[src/rtl/nn_pkg.sv]
// Shared constants and types for the fully connected MAC layer.
// Holds layer geometry, Q8.8 saturation bounds, index widths and FSM states.
package nn_pkg;

    localparam int DW    = 16;
    localparam int FRAC  = 8;
    localparam int N_IN  = 784;
    localparam int N_OUT = 200;
    localparam int ACC_W = 42;

    // Fixed address/index widths seen on the ports
    localparam int PX_AW = 10;
    localparam int IDX_W = 8;

    // Q8.8 saturation bounds
    localparam int Q_MAX = (1 << (DW - 1)) - 1;
    localparam int Q_MIN = -(1 << (DW - 1));

    typedef enum logic [2:0] {
        S_IDLE,
        S_ISSUE,
        S_DRAIN,
        S_OUT,
        S_DONE
    } state_e;

endpackage

[src/rtl/mac_unit.sv]
// Two-stage signed multiply-accumulate with clear and in-flight tracking.
// Ports: clk, rst (async low), clr_i, valid_i (term issued this cycle),
//        a_i/b_i (operands, valid one cycle after valid_i), empty_o, acc_o.
module mac_unit #(
    parameter int DW    = nn_pkg::DW,
    parameter int ACC_W = nn_pkg::ACC_W
) (
    input  logic             clk,
    input  logic             rst,
    input  logic             clr_i,
    input  logic             valid_i,
    input  logic [DW-1:0]    a_i,
    input  logic [DW-1:0]    b_i,
    output logic             empty_o,
    output logic [ACC_W-1:0] acc_o
);

    // v1: operands present on a_i/b_i this cycle
    // v2: product register holds a term still to be added
    logic                  v1_q;
    logic                  v2_q;
    logic [2*DW-1:0]       prod_q;
    logic [ACC_W-1:0]      acc_q;
    logic [ACC_W-1:0]      prod_ext;

    assign prod_ext = {{(ACC_W - 2*DW){prod_q[2*DW-1]}}, prod_q};

    always_ff @(posedge clk or negedge rst) begin
        if (!rst) begin
            v1_q   <= 1'b0;
            v2_q   <= 1'b0;
            prod_q <= '0;
            acc_q  <= '0;
        end else begin
            v1_q <= valid_i;
            v2_q <= v1_q;
            if (v1_q) begin
                prod_q <= $signed(a_i) * $signed(b_i);
            end
            if (clr_i) begin
                acc_q <= '0;
            end else if (v2_q) begin
                acc_q <= acc_q + prod_ext;
            end
        end
    end

    assign empty_o = !v1_q && !v2_q;
    assign acc_o   = acc_q;

endmodule

[src/rtl/mac_layer_stage.sv]
// Fully connected layer: N_OUT dot products of length N_IN over a weight stream.
// Ports: clk, rst (async low), start, busy, done, w_en/w_data (shift-RAM),
//        px_addr/px_data (input buffer), out_valid/out_ready/out_data/out_idx.
module mac_layer_stage #(
    parameter int N_IN  = nn_pkg::N_IN,
    parameter int N_OUT = nn_pkg::N_OUT,
    parameter int DW    = nn_pkg::DW,
    parameter int FRAC  = nn_pkg::FRAC,
    parameter int ACC_W = nn_pkg::ACC_W,
    parameter int RELU  = 1
) (
    input  logic                      clk,
    input  logic                      rst,
    input  logic                      start,
    output logic                      busy,
    output logic                      done,
    output logic                      w_en,
    input  logic [DW-1:0]             w_data,
    output logic [nn_pkg::PX_AW-1:0]  px_addr,
    input  logic [DW-1:0]             px_data,
    output logic                      out_valid,
    input  logic                      out_ready,
    output logic [DW-1:0]             out_data,
    output logic [nn_pkg::IDX_W-1:0]  out_idx
);

    import nn_pkg::*;

    localparam logic [PX_AW-1:0] I_LAST = PX_AW'(N_IN - 1);
    localparam logic [IDX_W-1:0] N_LAST = IDX_W'(N_OUT - 1);

    localparam logic signed [ACC_W-1:0] SAT_HI = ACC_W'(Q_MAX);
    localparam logic signed [ACC_W-1:0] SAT_LO = ACC_W'(Q_MIN);

    state_e             state_q;
    state_e             state_d;
    logic [PX_AW-1:0]   i_q;
    logic [PX_AW-1:0]   i_d;
    logic [IDX_W-1:0]   n_q;
    logic [IDX_W-1:0]   n_d;
    logic [DW-1:0]      od_q;
    logic [DW-1:0]      od_d;
    logic [IDX_W-1:0]   oi_q;
    logic [IDX_W-1:0]   oi_d;

    logic               mac_clr;
    logic               mac_empty;
    logic [ACC_W-1:0]   acc;
    logic signed [ACC_W-1:0] sh;
    logic [DW-1:0]      res;

    mac_unit #(
        .DW    (DW),
        .ACC_W (ACC_W)
    ) u_mac (
        .clk     (clk),
        .rst     (rst),
        .clr_i   (mac_clr),
        .valid_i (w_en),
        .a_i     (w_data),
        .b_i     (px_data),
        .empty_o (mac_empty),
        .acc_o   (acc)
    );

    // Scale, saturate, then optionally rectify
    always_comb begin
        sh = $signed(acc) >>> FRAC;
        if (sh > SAT_HI) begin
            res = SAT_HI[DW-1:0];
        end else if (sh < SAT_LO) begin
            res = SAT_LO[DW-1:0];
        end else begin
            res = sh[DW-1:0];
        end
        if (RELU != 0 && sh[ACC_W-1]) begin
            res = '0;
        end
    end

    always_comb begin
        state_d = state_q;
        i_d     = i_q;
        n_d     = n_q;
        od_d    = od_q;
        oi_d    = oi_q;
        mac_clr = 1'b0;
        unique case (state_q)
            S_IDLE: begin
                if (start) begin
                    n_d     = '0;
                    i_d     = '0;
                    mac_clr = 1'b1;
                    state_d = S_ISSUE;
                end
            end
            S_ISSUE: begin
                if (i_q == I_LAST) begin
                    i_d     = '0;
                    state_d = S_DRAIN;
                end else begin
                    i_d = i_q + PX_AW'(1);
                end
            end
            S_DRAIN: begin
                if (mac_empty) begin
                    od_d    = res;
                    oi_d    = n_q;
                    state_d = S_OUT;
                end
            end
            S_OUT: begin
                if (out_ready) begin
                    if (n_q == N_LAST) begin
                        state_d = S_DONE;
                    end else begin
                        n_d     = n_q + IDX_W'(1);
                        i_d     = '0;
                        mac_clr = 1'b1;
                        state_d = S_ISSUE;
                    end
                end
            end
            S_DONE: begin
                state_d = S_IDLE;
            end
            default: begin
                state_d = S_IDLE;
            end
        endcase
    end

    always_ff @(posedge clk or negedge rst) begin
        if (!rst) begin
            state_q <= S_IDLE;
            i_q     <= '0;
            n_q     <= '0;
            od_q    <= '0;
            oi_q    <= '0;
        end else begin
            state_q <= state_d;
            i_q     <= i_d;
            n_q     <= n_d;
            od_q    <= od_d;
            oi_q    <= oi_d;
        end
    end

    assign busy      = (state_q != S_IDLE);
    assign done      = (state_q == S_DONE);
    assign w_en      = (state_q == S_ISSUE);
    assign out_valid = (state_q == S_OUT);
    assign px_addr   = i_q;
    assign out_data  = od_q;
    assign out_idx   = oi_q;

endmodule
[config.mk]
export PLATFORM = asap7
export DESIGN_NAME = mac_layer_stage
export DESIGN_NICKNAME = d
export VERILOG_FILES = /design/src/rtl/nn_pkg.sv /design/src/rtl/mac_unit.sv /design/src/rtl/mac_layer_stage.sv
export SDC_FILE = /design/constraint.sdc
export NUM_CORES = 1
export LEC_CHECK = 0
export ABC_AREA = 1
export BUFFER_PORTS_ARGS = -buffer_cell BUFx2_ASAP7_75t_R
export CAP_MARGIN = 20
export CORE_MARGIN = 1
export CORE_UTILIZATION = 35
export CORNER = WC
export DETAILED_ROUTE_END_ITERATION = 8
export GPL_TIMING_DRIVEN = 0
export SLEW_MARGIN = 20
export SYNTH_ARGS = -nofsm -noshare
export SYNTH_HDL_FRONTEND = slang
export SYNTH_SLANG_ARGS = --single-unit
export TNS_END_PERCENT = 1
[constraint.sdc]
# times in ps, capacitances in fF
create_clock -name clk -period 1840 [get_ports clk]
set_input_delay 92 -clock clk [delete_from_list [all_inputs] [get_ports clk]]
set_output_delay 92 -clock clk [all_outputs]
set_load 5 [all_outputs]
==> out/metrics.cfg, run 1 <==
[clock_tree]
clock_latency_ps=114
root_buffer=BUFx8
cts_resized=0
cts_buffers=17
cts_sinks=120
path_clk_slew_ps=18
htreeDepth=4
cts_buffer_depth=2
cts_tree=done

[route]
wl_m4_um=325
vias=17319
wl_m3_um=2580
drc=0
wl_m2_um=2060
drt-total-wl_um=5020
first_pass_iters=6
drtIter0Drc=398
antenna_left=0
post_drt_wl_per_cell_um=1.85
viasPerCell=6.38

[yosys]
synth_top_cell_area_share=0.185
yosys.area.top_type=FAx1
synthesis.area_um2=257
synth-main-ff-cell=DFFASRHQNx1
synth-seq-cells=120
ys_async_sr_fraction=1.00
yosysWarnings=1
synth.avg_cell_area_um2=0.114
yosysSeqAreaShare=0.177
yosysMostFrequentCell=INVx1
ys_top_cells_by_area=FAx1 (19%), DFFASRHQNx1 (18%), AND2x2 (11%)
synthCells=2259
ys_top_cells_by_count=INVx1 (522), AND2x2 (326), FAx1 (233)
ys_types=39

[grt]
grt_pass1_vias=16935
grt_max_degree=49
grt_pass1_wl_um=8370
gr-usage-all-layers=0.0737
grt-ovfl-total=0

[sta]
setup_violations=0
rsz0062_at_grt=no
slew_violations=0
setup-tns-final_ps=0
tightest_slew_ps=233
finalHoldViolCount=0
hold_ws_ps=7.82
min_period_ps=1390
relSlewSlack=0.272
fin_skew_ps=10.7
max_freq_mhz=720
fin_crit_sh=0.755

[worst_setup_path]
r2r_end=u_mac.acc_o[28]
crit_required_ps=1907
r2r-start=state_q[0]
crit_path_end_kind=register
reg2reg_depth=15
cp_max_fo=10
r2r_slack_ps=1057
critPathLaunchType=input pin
worstSetupPathType=input pin to register
worst_ep_arrival_time_ps=1457

[run_status]
status=complete, no violations

[cells_and_area]
multi_input_area_um2=179
nets=2723
drive_gt1_frac=0.315
finish.utilization=0.389
n_antenna_cell=0
area_delta_synth_final_pct=9.44
seq_area_um2=45.5
fillCellCount=3660

[floorplan]
die_h_um=29.1
coreArea_um2=722
die_w_um=29.1
rows=99
io_pins=74
die_area_um2=845
start_util=0.356

[place]
numPortBuffers=54
routabilityCongestion=0.596
place.detailed.hpwl_um=4410

[hold_path]
hp-class=input pin to async pin

[flow_run]
maxCapViolCount=0

worst max-delay path by stage:
stage,start,slack (ps),cells after the start,end
floorplan,px_data[2],473,24,u_mac.prod_q[30]
detailed placement,w_data[0],330,24,u_mac.prod_q[30]
global route,w_data[0],374,24,u_mac.prod_q[30]
finish,w_data[0],450,24,u_mac.prod_q[30]
CTS,w_data[0],441,24,u_mac.prod_q[30]
global placement,w_data[3],346,24,u_mac.prod_q[30]
what timing repair did:
item | CTS | global route
endpoints found under the hold margin | 34 | 0
hold buffers | 1 | 0
setup buffers | 0 | 0
metrics by stage:
step	worst slack, ps	cells	instance area, um^2
2_1_floorplan	473	2378	262
3_3_place_gp	346	2680	273
3_5_place_dp	330	2682	274
4_1_cts	441	2715	281
5_1_grt	374	2715	281
6_report	450	2715	281
cell families (layout without fill, tap and decap cells):
kind of cell,after synthesis,after routing,share of synthesized area
xor+xnor,175,175,0.110
compound gates,364,364,0.151
flops,120,120,0.177
other cells,2,121,0.000341
buf+inv,640,729,0.124
fa+ha+maj,239,239,0.188
simple gates,719,719,0.249
sequential cells by signal, indices dropped and copies added, names as in the netlist:
register      cells
u_mac.prod_q     32
out_idx           8
n_q               8
u_mac.acc_o      42
px_addr          10
state_q           3
out_data         15
u_mac.v1_q        1
u_mac.v2_q        1
layout make-up:
class,count,area share
buffer,116,0.0318
multi-input combinational,1497,0.638
inverter,524,0.0817
tie,121,0.0188
clock buffer,20,0.0206
clock inverter,12,0.00400
sequential,120,0.162
timing repair buffer,57,0.0173
tap,248,0.0258
layout by cell type (no fill, tap or decap), drive strengths merged, types with 6 or more instances in the layout:
cell type / count
INV: 536
OA21: 36
AND2: 328
OR2: 24
XNOR2: 33
NOR2: 186
DFFASRHQN: 120
MAJ: 6
AO21: 139
OAI21: 64
FA: 233
AOI21: 55
BUF: 193
XOR2: 142
NAND2: 113
TIEHI: 120
AO32: 36
OAI22: 12
OR3: 20
AND3: 31
AO22: 11
critical path: stages:
cell	delay, ps
BUFx3	36
BUFx2	67
AND2x2	50
FAx1	63
INVx1	34
FAx1	174
NOR2x1	91
FAx1	74
INVx1	28
XOR2x2	58
FAx1	156
INVx1	56
FAx1	46
NOR2x1	28
AO21x1	37
AO21x1	42
AND3x1	57
AND3x1	55
NOR2x1	31
OAI21x1	33
AOI221x1	39
OA21x2	45
XOR2x2	44
OAI21x1	18
routing by layer:
layer	global-route usage	share of wire	up-vias
M1	-	-	6513
M2	0.181	0.41	10039
M3	0.155	0.51	716
M4	0.0120	0.065	51
M5	0.00907	0.012	0
M6	0	0	0
M7	0	0	-
Power of run 1 is left out: the tool's default activity adds up to more than one toggle a clock period on the data nets, which glitch-free logic cannot reach.
==> inputs of run 2 (changes only) <==
clock period = 1170 ps   (was 1840 ps; I/O delays follow)
==> run 2 against run 1 <==
Against the previous run:
- worst hold slack improved by 7.7 ps
- worst setup slack got worse by 430 ps
- first-iteration DRC count decreased by 10%
- clock skew fell by 0.80 ps
- register-to-register slack got worse by 680 ps
- count of clock-buffer cells in the layout stayed put
==> out/metrics.cfg, run 2 (same netlist as run 1, synthesis figures left out) <==
[cells_and_area]
area_delta_synth_final_pct=12.3
nets=2775  ; +1.9%
n_antenna_cell=0  ; unchanged
drive_gt1_frac=0.331  ; +0.0161
largest_reg_flops=42  ; unchanged
most-common-layout-cells=INVx1 (520), AND2x2 (315), FAx1 (233), NOR2x1 (185), BUFx2 (163)
layout_commonest_cell=INVx1
stdcell_area_um2=288  ; +2.7%

[route]
vias=17570  ; +1.4%
antenna_left=0  ; unchanged
first_pass_iters=4  ; -2
viasPerCell=6.35  ; -0.46%
drtIter0Drc=358  ; -10%
drc=0  ; unchanged
drt-total-wl_um=5090  ; +1.4%
post_drt_wl_per_cell_um=1.84  ; -0.55%

[sta]
tightest_slew_ps=174  ; -58.6 ps
min_period_ps=1148
setup-tns-final_ps=0  ; unchanged
relSlewSlack=0.455  ; +0.183
setup_violations=0  ; unchanged
max_freq_mhz=871
fin_crit_sh=0.981
fin_skew_ps=9.87  ; -0.805 ps
slew_violations=0  ; unchanged
rsz0062_at_grt=yes
hold_ws_ps=15.5  ; +7.68 ps
finalHoldViolCount=0  ; unchanged

[place]
place.detailed.hpwl_um=4410  ; +0.11%
numPortBuffers=54  ; unchanged
dpl_cell_area_um2=275  ; +0.51%
routabilityCongestion=0.592  ; -0.64%

[grt]
grt-ovfl-total=0  ; unchanged
grt_max_degree=44  ; -10%
gr-usage-all-layers=0.0743  ; +0.000546
grt_pass1_vias=16885  ; -0.30%
grt_pass1_wl_um=8420  ; +0.57%

[floorplan]
io_pins=74  ; unchanged
coreArea_um2=722  ; unchanged
die_area_um2=845  ; unchanged
die_w_um=29.1  ; unchanged
die_h_um=29.1  ; unchanged
rows=99  ; unchanged
start_util=0.356  ; unchanged

[clock_tree]
cts_sinks=120  ; unchanged
path_clk_slew_ps=19  ; about the same
clock_latency_ps=115  ; about the same
cts_buffer_depth=2  ; unchanged
cts_tree=done
cts_buffers=17  ; unchanged
root_buffer=BUFx8
htreeDepth=4  ; unchanged

[worst_setup_path]
worstSetupPathType=input pin to register
r2r_end=u_mac.acc_o[35]
cp_max_fo=7  ; -3
path_cells=BUFx4f > BUFx6f > AND2x2 > FAx1 > INVx1 > FAx1 > FAx1 > FAx1 > INVx1 > FAx1 > INVx1 > FAx1 > BUFx3 > XOR2x2 > AND2x4 > AO221x1 > AO221x1 > NOR2x2 > OAI21x1 > AOI221x1 > BUFx2 > XNOR2x2 > AO21x1
reg2reg_depth=15  ; unchanged
worst_ep_arrival_time_ps=1218  ; -239 ps
cpMostUsedCell=FAx1
r2r_slack_ps=381  ; -676 ps
cp_slowest_cell=FAx1
critPathLaunchType=input pin
crit_required_ps=1240  ; -667 ps
crit_path_end_kind=register
slowest_delay_ps=123  ; -52 ps
r2r-start=state_q[0]

[hold_path]
whs_endpoint=u_mac.prod_q[1]
worstHoldStart=px_data[1]
hp-class=input pin to register
holdPathStages=3

[run_status]
status=complete, no violations

[flow_run]
maxCapViolCount=0  ; unchanged

run 2: changes by cell type in the layout (fill, tap and decap cells not counted), sizes merged:
cell / before / now
BUF: 193 / 245
run 2: worst max-delay path, delay by kind of cell:
family          cells  cell delay (ps)
buf+inv             7              237
compound gates      5              196
xor+xnor            2              101
simple gates        3               87
fa+ha+maj           6              533
run 2: layer usage:
layer | global-route usage | up-vias | routed length [um]
M7 | 0 | - | 0
M6 | 0 | 0 | 0
M5 | 0.00902 | 0 | 63
M4 | 0.0115 | 62 | 324
M3 | 0.156 | 721 | 2600
M2 | 0.183 | 10172 | 2100
M1 | - | 6615 | -
run 2: cell type report:
type / count / area [um^2]
sequential: 120 / 45.5
tie: 121 / 5.29
buffer: 111 / 10.7
clock inverter: 12 / 1.11
timing repair buffer: 114 / 9.62
clock buffer: 20 / 5.89
fill: 3651 / 433
multi-input combinational: 1497 / 180
inverter: 524 / 23.0
tap: 248 / 7.23
run 2: worst max path at each step:
stage,cells past startpoint,slack [ps],start,endpoint
2_1_floorplan,24,-112,px_data[3],u_mac.prod_q[30]
3_3_place_gp,24,-289,w_data[3],u_mac.prod_q[30]
3_5_place_dp,24,-313,w_data[3],u_mac.prod_q[30]
4_1_cts,26,-34,w_data[8],u_mac.prod_q[30]
5_1_grt,28,-21,w_data[4],u_mac.prod_q[30]
6_report,23,22,w_data[12],u_mac.prod_q[26]
run 2: metrics by stage:
step                instances   util  setup WS [ps]
CTS                      2727  0.393          -33.7
floorplan                2378      -           -112
global placement         2680  0.380           -289
finish                   2767  0.399           21.8
global route             2767  0.399          -20.9
detailed placement       2682  0.381           -313
run 2: timing repair:
item | CTS | global route
setup buffers | 10 | 41
cloned | 0 | 4
hold buffers | 3 | 0
endpoints found under the hold margin | 43 | 0
endpoints found under the setup margin | 13 | 10
pin swaps | 12 | 53
Power of run 2 is left out for the same reason.
==> inputs of run 3 (changes only) <==
ABC_AREA = not set   (was 1)
CAP_MARGIN = not set   (was 20)
TNS_END_PERCENT = 10   (was 1)
==> run 3 against run 2 <==
Against the previous run:
- global-route usage increased by 0.12 points
- the flow now finishes with violations (negative setup slack)
- worst setup slack got worse by 140 ps
- wire length increased by 5.9%
- fmax decreased by 11%
==> out/metrics.cfg, run 3 <==
[cells_and_area]
area_delta_synth_final_pct=11.9
layout_commonest_cell=INVx1
final_cells=2784  ; +0.61%
n_antenna_cell=0  ; unchanged
largest_reg_flops=42  ; unchanged
nets=2784  ; +0.32%
stdcell_area_um2=300  ; +3.9%
most-common-layout-cells=INVx1 (442), AND2x2 (277), FAx1 (233), BUFx2 (200), NAND2x1 (126)
drive_gt1_frac=0.408  ; +0.0775

[floorplan]
die_w_um=29.6  ; +2.0%
die_area_um2=879  ; +4.0%
rows=102  ; +3.0%
io_pins=74  ; unchanged
die_h_um=29.6  ; +2.0%
start_util=0.352  ; -0.00342
coreArea_um2=760  ; +5.3%

[sta]
rsz0062_at_grt=yes
relSlewSlack=0.335  ; -0.121
setup_ws_ps=-116  ; -137 ps
tightest_slew_ps=213  ; +38.6 ps
slew_violations=0  ; unchanged
max_freq_mhz=778  ; -11%
min_period_ps=1286  ; +137 ps
fin_crit_sh=1.10  ; +0.117
hold_ws_ps=17.7  ; +2.18 ps
fin_skew_ps=9.71  ; -0.161 ps
setup_violations=12  ; +12
finalHoldViolCount=0  ; unchanged

[clock_tree]
clock_latency_ps=114  ; about the same
path_clk_slew_ps=18  ; about the same
cts_sinks=120  ; unchanged
htreeDepth=4  ; unchanged
root_buffer=BUFx8
cts_buffer_depth=2  ; unchanged
cts_buffers=17  ; unchanged
cts_tree=done

[place]
dp.cells=2711  ; +1.1%
post-place-ws_ps=-434  ; -121 ps
numPortBuffers=57  ; +5.6%
place.detailed.hpwl_um=4600  ; +4.3%
routabilityCongestion=0.602  ; +1.5%
dpl_cell_area_um2=288  ; +4.5%

[yosys]
synth.avg_cell_area_um2=0.118  ; +3.6%
yosys.area.top_type=FAx1
yosysMostFrequentCell=INVx1
synthesis.area_um2=268  ; +4.3%
yosysWarnings=1  ; unchanged
synthCells=2274  ; +0.66%
synth-main-ff-cell=DFFASRHQNx1
yosysSeqAreaShare=0.170  ; -0.00728
synth_top_cell_area_share=0.178  ; -0.00762
synth-seq-cells=120  ; unchanged
ys_types=41  ; +5.1%
ys_top_cells_by_count=INVx1 (446), AND2x2 (284), FAx1 (233)
ys_top_cells_by_area=FAx1 (18%), DFFASRHQNx1 (17%), AND2x2 (9.3%)
ys_async_sr_fraction=1.00  ; unchanged

[grt]
m2_usage=0.179  ; -0.00398
grtUsagem3=0.161  ; +0.00506
grt_busiest_layer=M2
gr-usage-all-layers=0.0755  ; +0.00123
globalRoutem4Util=0.0136  ; +0.00205
grt_pass1_vias=17457  ; +3.4%
grt-ovfl-total=0  ; unchanged
grt_pass1_wl_um=8860  ; +5.3%
grt_max_degree=59  ; +34%

[worst_setup_path]
worst_ep_arrival_time_ps=1354  ; +136 ps
cp_max_fo=4  ; -3
r2r-start=u_mac.prod_q[0]
cp_slowest_cell=FAx1
startpoint=px_data[2]
slowest_delay_ps=102  ; -21 ps
critPathLaunchType=input pin
crit_required_ps=1239  ; about the same
crit_path_end_kind=register
worstSetupPathType=input pin to register

[route]
first_pass_iters=4  ; unchanged
wl_m3_um=2800  ; +7.7%
post_drt_wl_per_cell_um=1.94  ; +5.3%
vias=18441  ; +5.0%
drt-total-wl_um=5390  ; +5.9%
wl_m4_um=373  ; +15%
antenna_left=0  ; unchanged
viasPerCell=6.62  ; +4.3%
drc=0  ; unchanged
wl_m2_um=2120  ; +1.1%
drtIter0Drc=516  ; +44%

[hold_path]
hp-class=input pin to async pin

[run_status]
status=complete, but fails checks
violations=negative setup slack

[flow_run]
maxCapViolCount=0  ; unchanged

[run 3: cells by family (layout without fill, tap and decap cells)]
kind of cell | count (synthesis) | count (layout) | synth area share
DFF | 120 | 120 | 0.170
buffers and inverters | 584 | 719 | 0.111
xor gates and xnor gates | 214 | 214 | 0.128
other | 2 | 121 | 0.000327
AOI/OAI and AO/OA | 298 | 298 | 0.126
adders and majority gates | 310 | 310 | 0.216
and+or+nand+nor | 746 | 746 | 0.249
[run 3: critical path: cells and delay by family]
family          cells  cell delay (ps)
buf+inv             5              141
fa+ha+maj           8              442
xor+xnor            2              110
compound gates      6              261
simple gates        9              338
[run 3: timing repair]
action                                  CTS  global route
hold buffers                              3             0
resized for setup                        29            15
setup buffers                            29            10
pin swaps                                37            29
endpoints found under the setup margin   19            15
hold endpoints to repair                 31             0
[run 3: routing by layer]
| layer | vias up | share of wire |
|---|---|---|
| M1 | 6864 | - |
| M2 | 10716 | 0.39 |
| M3 | 794 | 0.52 |
| M4 | 65 | 0.069 |
| M5 | 2 | 0.017 |
| M6 | 0 | 0 |
| M7 | - | 0 |
[run 3: final cells by class]
cell class / instances / area (um^2)
Sequential cell: 120 / 45.5
Timing Repair Buffer: 104 / 8.84
Buffer: 137 / 12.5
Tie cell: 121 / 5.29
Multi-Input combinational cell: 1568 / 193
Inverter: 446 / 19.6
Clock inverter: 13 / 1.98
Clock buffer: 19 / 5.69
Fill cell: 3787 / 460
Tap cell: 256 / 7.46
[run 3: stage by stage]
step	TNS, ps	utilization
after CTS	-852	0.393
after detailed placement	-5253	0.378
after global placement	-5745	0.377
after global routing	-1397	0.394
after floorplan	-2077	-
final	-766	0.394
[run 3: final timing paths]
path                       slack, ps                to  cells after the start
min in group clk                  32        state_q[1]                      4
max reg2reg                      398   u_mac.acc_o[34]                     14
max                             -116  u_mac.prod_q[30]                     30
min                               18        px_addr[2]                      4
min reg2reg                      101   u_mac.prod_q[5]                      1
max in group asynchronous       1029  u_mac.prod_q[28]                      5
Power of run 3 is left out for the same reason.
